--- src/rtl/noc_pkg.sv ---
// Shared NoC link types: default flit width, flit type and sender FSM states.
package noc_pkg;

  localparam int FLIT_WIDTH_DEF = 16;

  typedef logic [FLIT_WIDTH_DEF-1:0] flit_t;

  typedef enum logic [2:0] {
    IDLE,
    HDR,
    SIZE,
    PAYLOAD,
    DONE
  } sender_state_t;

endpackage

--- src/rtl/noc_flit_out_reg.sv ---
// Output holding register for a credit-based link transmitter.
// A loaded flit stays on data_out with tx=1 until an edge where credit_i=1.
// ready flags that the register is empty or draining, so it can be loaded now.
module noc_flit_out_reg #(
  parameter int WIDTH = 16
) (
  input  logic             clock,
  input  logic             reset,
  input  logic             load,
  input  logic [WIDTH-1:0] load_data,
  input  logic             credit_i,
  output logic             tx,
  output logic [WIDTH-1:0] data_out,
  output logic             ready
);

  assign ready = ~tx | credit_i;

  // Load a new flit, otherwise drop tx once the held flit has been taken.
  always_ff @(posedge clock or negedge reset) begin
    if (!reset) begin
      tx       <= 1'b0;
      data_out <= '0;
    end else if (load) begin
      tx       <= 1'b1;
      data_out <= load_data;
    end else if (credit_i) begin
      tx       <= 1'b0;
    end
  end

endmodule

--- src/rtl/ni_packet_sender.sv ---
// Network-interface packet sender: emits header (target), size and payload
// flits into a router local port over a credit-based link.
// Optional build macro NI_SENDER_SRC_HDR_EN: the sender inserts its own
// ADDRESS as the first payload flit and reports req_size+1 (saturating).
module ni_packet_sender
  import noc_pkg::*;
#(
  parameter int                    FLIT_WIDTH = FLIT_WIDTH_DEF,
  parameter logic [FLIT_WIDTH-1:0] ADDRESS    = 'h0011
) (
  input  logic                  clock,
  input  logic                  reset,
  input  logic                  req_valid,
  output logic                  req_ready,
  input  logic [FLIT_WIDTH-1:0] req_target,
  input  logic [FLIT_WIDTH-1:0] req_size,
  input  logic                  pl_valid,
  output logic                  pl_ready,
  input  logic [FLIT_WIDTH-1:0] pl_data,
  output logic                  clock_tx,
  output logic                  tx,
  output logic [FLIT_WIDTH-1:0] data_out,
  input  logic                  credit_i,
  output logic                  busy,
  output logic                  pkt_sent
);

`ifdef NI_SENDER_SRC_HDR_EN
  localparam bit SRC_HDR = 1'b1;
`else
  localparam bit SRC_HDR = 1'b0;
`endif

  sender_state_t         state;
  logic [FLIT_WIDTH-1:0] count;
  logic                  load;
  logic [FLIT_WIDTH-1:0] load_data;
  logic                  out_ready;
  logic                  xfer;
  logic                  accept;
  logic                  pl_fire;

  // Size flit value when the sender adds its own source flit; never wraps.
  function automatic logic [FLIT_WIDTH-1:0] sat_inc(input logic [FLIT_WIDTH-1:0] v);
    return (&v) ? v : v + 1'b1;
  endfunction

  assign clock_tx  = clock;
  assign xfer      = tx & credit_i;
  assign req_ready = (state == IDLE);
  assign accept    = req_valid & req_ready;
  assign pl_fire   = pl_valid & pl_ready;

  // Payload is pulled only when a flit slot is free this cycle; in SIZE the
  // first payload flit is pulled as the size flit leaves, so no bubble.
  always_comb begin
    pl_ready = 1'b0;
    case (state)
      SIZE:    pl_ready = !SRC_HDR && (count != '0) && xfer;
      PAYLOAD: pl_ready = (count != '0) && out_ready;
      default: pl_ready = 1'b0;
    endcase
  end

  // Select what enters the output register this cycle.
  always_comb begin
    load      = 1'b0;
    load_data = '0;
    case (state)
      IDLE: begin
        load      = accept;
        load_data = req_target;
      end
      HDR: begin
        load      = xfer;
        load_data = SRC_HDR ? sat_inc(count) : count;
      end
      SIZE: begin
        if (SRC_HDR) begin
          load      = xfer;
          load_data = ADDRESS;
        end else begin
          load      = pl_fire;
          load_data = pl_data;
        end
      end
      PAYLOAD: begin
        load      = pl_fire;
        load_data = pl_data;
      end
      default: begin
        load      = 1'b0;
        load_data = '0;
      end
    endcase
  end

  // Packet sequencing; count holds the host payload flits still to accept.
  always_ff @(posedge clock or negedge reset) begin
    if (!reset) begin
      state    <= IDLE;
      count    <= '0;
      busy     <= 1'b0;
      pkt_sent <= 1'b0;
    end else begin
      pkt_sent <= 1'b0;
      case (state)
        IDLE: begin
          if (accept) begin
            count <= req_size;
            busy  <= 1'b1;
            state <= HDR;
          end
        end
        HDR: begin
          if (xfer) state <= SIZE;
        end
        SIZE: begin
          if (xfer) begin
            if (!SRC_HDR && (count == '0)) begin
              state    <= DONE;
              busy     <= 1'b0;
              pkt_sent <= 1'b1;
            end else begin
              state <= PAYLOAD;
            end
            if (pl_fire) count <= count - 1'b1;
          end
        end
        PAYLOAD: begin
          if (pl_fire) begin
            count <= count - 1'b1;
          end else if ((count == '0) && out_ready) begin
            state    <= DONE;
            busy     <= 1'b0;
            pkt_sent <= 1'b1;
          end
        end
        DONE: begin
          state <= IDLE;
        end
        default: begin
          state <= IDLE;
        end
      endcase
    end
  end

  noc_flit_out_reg #(
    .WIDTH(FLIT_WIDTH)
  ) u_out_reg (
    .clock    (clock),
    .reset    (reset),
    .load     (load),
    .load_data(load_data),
    .credit_i (credit_i),
    .tx       (tx),
    .data_out (data_out),
    .ready    (out_ready)
  );

endmodule

--- config.mk ---
export PLATFORM = ihp-sg13g2
export DESIGN_NAME = ni_packet_sender
export DESIGN_NICKNAME = d
export VERILOG_FILES = /design/src/rtl/noc_pkg.sv /design/src/rtl/noc_flit_out_reg.sv /design/src/rtl/ni_packet_sender.sv
export SDC_FILE = /design/constraint.sdc
export NUM_CORES = 1
export LEC_CHECK = 0
export ABC_AREA = 1
export BUFFER_PORTS_ARGS = -buffer_cell sg13g2_buf_2
export CAP_MARGIN = 25
export CORE_AREA = 25 25 125 128
export DETAILED_ROUTE_END_ITERATION = 10
export DIE_AREA = 0 0 150 153
export PLACE_DENSITY = 0.63
export SYNTH_ARGS = -nofsm -noshare
export SYNTH_HDL_FRONTEND = slang
export SYNTH_SLANG_ARGS = --single-unit
--- constraint.sdc ---
create_clock -name clock -period 1.94 [get_ports clock]
set_clock_uncertainty 0.05 [all_clocks]
set_input_delay 0.097 -clock clock [delete_from_list [all_inputs] [get_ports clock]]
set_output_delay 0.097 -clock clock [all_outputs]
set_load 0.03 [all_outputs]
==> impl_metrics.csv, run 1 <==
group,metric,value,unit
cts,cts_hold_buf,0,
outcome,status,"finished, final reports clean",
cts,cts_buffers,9,
floorplanning,die-area,0.02295,sq mm
global_route,grt_pass1_wl,14.49,mm
floorplanning,num_rows,26,
route,top_layer,"Metal4",
worst_hold_path,min-delay-start,"req_size[9]",
worst_setup_path,crit_type,"reg -> reg",
synth,synthCells,283,
placed_design,place_area,0.004719,sq mm
synth,syn_area,0.003914,sq mm
worst_setup_path,ff2ff_setup_slack,0.19,ns
worst_setup_path,r2r-start,"count[1]",
worst_setup_path,crit_arrival,1.81,ns
cts,cts_buffer_depth,2,
sta,period_needed,1.747,ns
floorplanning,die-height,153,microns
route,wl_metal2,5.199,mm
final_layout,final_nets,445,
final_layout,fillers,617,
sta,finalSetupTns,0,ns
route,wl_metal4,65,microns
floorplanning,taps,0,
sta,slew-limit-headroom,0.8961,
floorplanning,core_area,0.009765,sq mm
floorplanning,num_io_pins,75,
synth,synth_seq_area_share,0.4757,
worst_setup_path,max_stage_delay,0.20,ns
sta,hold_viol,0,
cts,cts_tree,"built",
worst_setup_path,crit_chain,"nor2_2 > nand4_1 > nor3_2 > nand3_1 > nor3_2 > nand3_1 > nand4_1 > nand2_1 > buf_2 > buf_2 > buf_1 > nor2_1 > a21oi_1",
route,metal3_length,4.241,mm
route,finalWirelength,9.506,mm
worst_setup_path,cpMaxStageDelayCell,"dfrbpq_2",
sta,drv_fanout,0,
route,antenna_left,0,
route,drt_pass1_iterations,5,
route,drc_errors,0,
synth,synth_area_per_cell,13.83,sq um
pwr,irDropWorstVdd,6.287,mV
worst_hold_path,min_to,"count[9]",
final_layout,antenna_cells,0,
worst_setup_path,path_max_fanout,7,
sta,layout_setup_ws,0.1927,ns
global_route,grt_util_all_layers,0.05760,
route,drt_iter0_markers,124,
final_layout,stdcell_area,0.004955,sq mm
synth,synth_seq_cells,38,
placed_design,dpl.hpwl,7.944,mm
worst_setup_path,ff2ff_path_depth,13,
cts,clk_pin_slew_worst_paths,0.05,ns
worst_setup_path,cp.required,2.00,ns
synth,yosys-top-cells-area,"dfrbpq_1, o21ai_1, nand2_1, nor2_1, a221oi_1",
pwr,p_per_area,761.3,mW/mm^2
pwr,leakagePower,0.3166,uW
placed_design,portBuffers,74,
final_layout,drive_gt1_frac,0.2653,
synth,yosysTopAreaCellShare,0.4757,
sta,report.final.slew_viol_count,0,
worst_hold_path,worst_hold_path.num_cells,3,
global_route,antenna_found_initial,0,
floorplanning,start_util,0.4008,
synth,synth_warnings,1,
synth,synth_most_common_cell,"nand2_1",
sta,tightestPinTransition,0.2605,ns
sta,finalSetupViolCount,0,
sta,fmax,0.5723,GHz
cts,ctsHtreeMaxLevel,3,
synth,synth.distinct_cells,20,
placed_design,place_worst_setup_slack,0.1164,ns
worst_hold_path,hold_class,"in -> reg",
run,max_cap_viol_count,0,
placed_design,gp_congestion,0.5516,
cts,clock_latency,0.23,ns
synth,synth.largest_area_cell,"dfrbpq_1",
synth,syn-num-nets,336,
global_route,grt_max_degree,9,
global_route,grt_pass1_vias,2286,
route,wire_per_inst,24.25,microns
route,num_vias,2166,
worst_setup_path,end_kind,"flip-flop",
worst_setup_path,startpoint_type,"flip-flop",
sta,whs,0.02231,ns
route,via_per_inst,5.526,
floorplanning,die_x,150,microns
worst_setup_path,r2r-end,"count[9]",
cts,root_buffer,"buf_4",
synth,ys.flop_type,"dfrbpq_1",
synth,ys_top_cells_by_count,"nand2_1, o21ai_1, nor2_1",
sta,fin_crit_sh,0.9006,
final_layout,syn_to_final_growth,26.61,%
global_route,grt-ovfl-total,0,
==> worst max-delay path by stage <==
stage | depth (start not counted) | start | endpoint
2_1_floorplan | 12 | count[0] | u_out_reg.data_out[0]
3_3_place_gp | 13 | count[0] | count[4]
3_5_place_dp | 13 | count[0] | count[4]
4_1_cts | 12 | count[0] | count[3]
5_1_grt | 13 | count[1] | u_out_reg.data_out[1]
6_report | 13 | count[1] | count[9]
==> cells by family after synthesis <==
family                 count (synthesis)  synth area share
flip-flops                            38            0.4757
AND/OR/NAND/NOR                      124            0.2522
XOR/XNOR                               1          0.003709
AO/OA/AOI/OAI                         76            0.1993
buffers and inverters                 44           0.06908
==> per-layer routing <==
layer / vias to the layer above / track usage
Metal5: - / 0
Metal4: 0 / 0
Metal2: 949 / 0.1439
Metal1: 1196 / -
Metal3: 21 / 0.09136
==> area by class of cell <==
class	count	area [sq um]	area share
clock buffer	11	147.0	0.02966
clock inverter	1	5.443	0.001098
inverter	30	165.1	0.03332
multi-input combinational	201	1796	0.3625
sequential	38	1865	0.3764
timing repair buffer	111	976.1	0.1970
==> cell usage in the layout, fill, tap and decap left out, types with 3 or more instances in the layout <==
master / instances
buf_2: 82
nor2b_1: 7
a221oi_1: 16
buf_1: 29
nand2_2: 3
nand4_1: 4
nand2_1: 49
buf_4: 10
o21ai_1: 44
nor2_1: 42
nand3_1: 6
a21oi_1: 14
dfrbpq_1: 36
inv_1: 30
nor2_2: 3
nand2b_1: 3
==> stage by stage <==
| step | util | std cells | total power, uW |
|---|---|---|---|
| 5_1_grt | 0.5074 | 392 | 4074 |
| 2_1_floorplan | - | 283 | 2824 |
| 3_3_place_gp | 0.4833 | 376 | 3347 |
| 4_1_cts | 0.4980 | 387 | 3731 |
| 3_5_place_dp | 0.4833 | 376 | 3364 |
| 6_report | 0.5074 | 392 | 3772 |
==> sequential cells by signal, summed over array words and instances, names as in the netlist <==
name / flops
busy: 1
count: 16
state: 3
pkt_sent: 1
u_out_reg.data_out: 16
u_out_reg.tx: 1
==> where the power goes <==
| part | total, uW | switching, uW | internal, uW |
|---|---|---|---|
| registers | 1730 | 144 | 1590 |
| logic | 1640 | 1030 | 616 |
| clock network | 394 | 206 | 188 |
==> critical path: cells and delay by family (launching register included) <==
kind | cells | cell delay, ns
AND/OR/NAND/NOR | 9 | 0.99
buffers and inverters | 3 | 0.34
flip-flops | 1 | 0.20
AO/OA/AOI/OAI | 1 | 0.04
==> repair_timing <==
item	CTS	global route
gates resized for setup	0	19
setup endpoints to repair	0	20
setup buffers	0	5
Power figures use the tool's default switching activity.
==> run 2, diff against run 1 <==
ABC_AREA = default   (was 1)
CORE_AREA = 25 25 128 131   (was 25 25 125 128)
DIE_AREA = 0 0 153 156   (was 0 0 150 153)
PLACE_DENSITY = 0.62   (was 0.63)
clock period = 2.12 ns   (was 1.94 ns; I/O delays follow)
==> impl_metrics.csv, run 2 <==
group,metric,value,unit
synth,syn-num-nets,330,
cts,clk_pin_slew_worst_paths,0.04,ns
cts,clock_latency,0.23,ns
worst_setup_path,crit_type,"reg -> reg",
pwr,power.total,2947,uW
cts,cts_tree,"built",
final_layout,final_cell_mix,"buf_2, a21oi_1, nand2_1",
route,drt_pass1_iterations,4,
cts,cts_buffer_depth,2,
worst_setup_path,crit_arrival,1.96,ns
synth,yosys-top-cells-area,"dfrbpq_1, a21oi_1, mux2_1, o21ai_1, nand2_1",
worst_hold_path,hold_class,"in -> reg",
final_layout,syn_to_final_growth,21.48,%
worst_setup_path,end_kind,"flip-flop",
sta,tightestPinTransition,0.2362,ns
cts,ctsHtreeMaxLevel,3,
route,finalWirelength,10.09,mm
run,max_cap_viol_count,0,
final_layout,final_common_cell,"buf_2",
route,num_vias,2179,
synth,synth_seq_cells,38,
sta,report.final.slew_viol_count,0,
final_layout,fillers,650,
placed_design,portBuffers,74,
floorplanning,start_util,0.3918,
global_route,grt_pass1_wl,15.16,mm
sta,hold_viol,0,
route,drc_errors,0,
pwr,irDropWorstVdd,8.508,mV
floorplanning,core_area,0.01043,sq mm
worst_setup_path,startpoint_type,"flip-flop",
sta,drv_fanout,0,
route,wire_per_inst,26.97,microns
global_route,grt-ovfl-total,0,
synth,synth_warnings,1,
floorplanning,num_io_pins,75,
sta,whs,0.03682,ns
final_layout,seq_area,0.001862,sq mm
synth,synth_area_per_cell,14.76,sq um
sta,slew-limit-headroom,0.9058,
placed_design,place_worst_setup_slack,0.2380,ns
route,via_per_inst,5.826,
route,wl_metal4,178,microns
route,drt_iter0_markers,72,
synth,ys_top_cells_by_count,"a21oi_1, nand2_1, dfrbpq_1",
synth,synth_most_common_cell,"a21oi_1",
cts,postCtsResizedCells,0,
cts,cts_buffers,9,
placed_design,dpl.cell_count,362,
sta,layout_setup_ws,0.2290,ns
final_layout,drive_gt1_frac,0.2353,
sta,fin_crit_sh,0.8920,
pwr,leakagePower,0.3630,uW
worst_setup_path,max_stage_delay,0.24,ns
floorplanning,num_rows,27,
final_layout,final_nets,427,
route,metal3_length,5.268,mm
worst_setup_path,cp.required,2.19,ns
route,antenna_left,0,
cts,root_buffer,"buf_4",
global_route,grt_max_degree,9,
global_route,grt_pass1_vias,2308,
synth,synth_seq_area_share,0.4554,
synth,synthCells,277,
sta,finalSetupViolCount,0,
route,wl_metal2,4.638,mm
global_route,grt_util_all_layers,0.05800,
global_route,antenna_found_initial,0,
final_layout,multi_input_comb_area,0.002012,sq mm
synth,synth.largest_area_cell,"dfrbpq_1",
sta,period_needed,1.891,ns
outcome,status,"finished, final reports clean",
synth,yosysTopAreaCellShare,0.4554,
placed_design,dpl.hpwl,8.407,mm
placed_design,gp_congestion,0.5620,
floorplanning,taps,0,
final_layout,antenna_cells,0,
worst_setup_path,path_buf_inv,1,
sta,rsz0062_at_grt,"false",
final_layout,fin_cells,374,
final_layout,reg.largest.list,"count: 16 flops, u_out_reg.data_out: 16 flops, state: 3 flops",
floorplanning,die-area,0.02387,sq mm
floorplanning,die-height,156,microns
worst_setup_path,crit_family,"simple AND/OR/NAND/NOR gates",
pwr,p_per_area,593.3,mW/mm^2
synth,synth.distinct_cells,22,
worst_setup_path,cpMaxStageDelayCell,"dfrbpq_1",
sta,finalSetupTns,0,ns
worst_setup_path,crit_chain,"nor4_2 > and3_2 > nand3_1 > a21oi_2 > and2_1 > buf_1 > mux2_1",
sta,fmax,0.5288,GHz
synth,ys.flop_type,"dfrbpq_1",
synth,syn_area,0.004088,sq mm
worst_setup_path,path_max_fanout,8,
floorplanning,die_x,153,microns
route,top_layer,"Metal4",
## run 2: cell families (layout without fill, tap and decap cells)
| group | count (synthesis) | in the layout | synth area share |
|---|---|---|---|
| multiplexers | 17 | 17 | 0.07546 |
| flip-flops | 38 | 38 | 0.4554 |
| AO/OA/AOI/OAI | 90 | 90 | 0.2059 |
| AND/OR/NAND/NOR | 105 | 105 | 0.2108 |
| buffers and inverters | 27 | 124 | 0.05238 |
## run 2: where the power goes
group / internal, uW / switching (uW)
Combinational: 447 / 631
Sequential: 1360 / 147
Clock: 172 / 191
## run 2: final cells by class
cell class | count | area share
Inverter | 8 | 0.008769
Sequential cell | 38 | 0.3749
Multi-Input combinational cell | 212 | 0.4052
Clock buffer | 11 | 0.02959
Timing Repair Buffer | 104 | 0.1805
Clock inverter | 1 | 0.001096
## run 2: routing by layer
metal	GRT usage	up-vias
Metal5	0	-
Metal4	0	0
Metal3	0.1083	28
Metal2	0.1251	973
Metal1	-	1178
## run 2: path summary, 6_finish.rpt
path                              from                endpoint  slack (ns)  depth (start not counted)
min                        req_size[1]                count[1]        0.04                          3
max                           count[0]  u_out_reg.data_out[12]        0.23                          7
min reg2reg                       busy                    busy        0.26                          2
max reg2reg                   count[0]  u_out_reg.data_out[12]        0.23                          7
max in group asynchronous        reset  u_out_reg.data_out[12]        1.50                          3
min in group asynchronous        reset                count[2]        0.07                          1
## run 2: per-stage QoR
stage                     area, sq um    util
after floorplan                  4088       -
after global placement           4806  0.4606
after detailed placement         4806  0.4606
after CTS                        4966  0.4759
after global routing             4966  0.4759
final                            4966  0.4759
## run 2: worst register-to-register path, stage by stage, from the launching register on
cell	delay (ns)
dfrbpq_1	0.24
nor4_2	0.24
and3_2	0.23
nand3_1	0.19
a21oi_2	0.17
and2_1	0.21
buf_1	0.23
mux2_1	0.20
## run 2: what timing repair did
| action | CTS | global route |
|---|---|---|
| hold buffers | 1 | 0 |
| setup buffers | 0 | 0 |
| hold endpoints to repair | 1 | 0 |
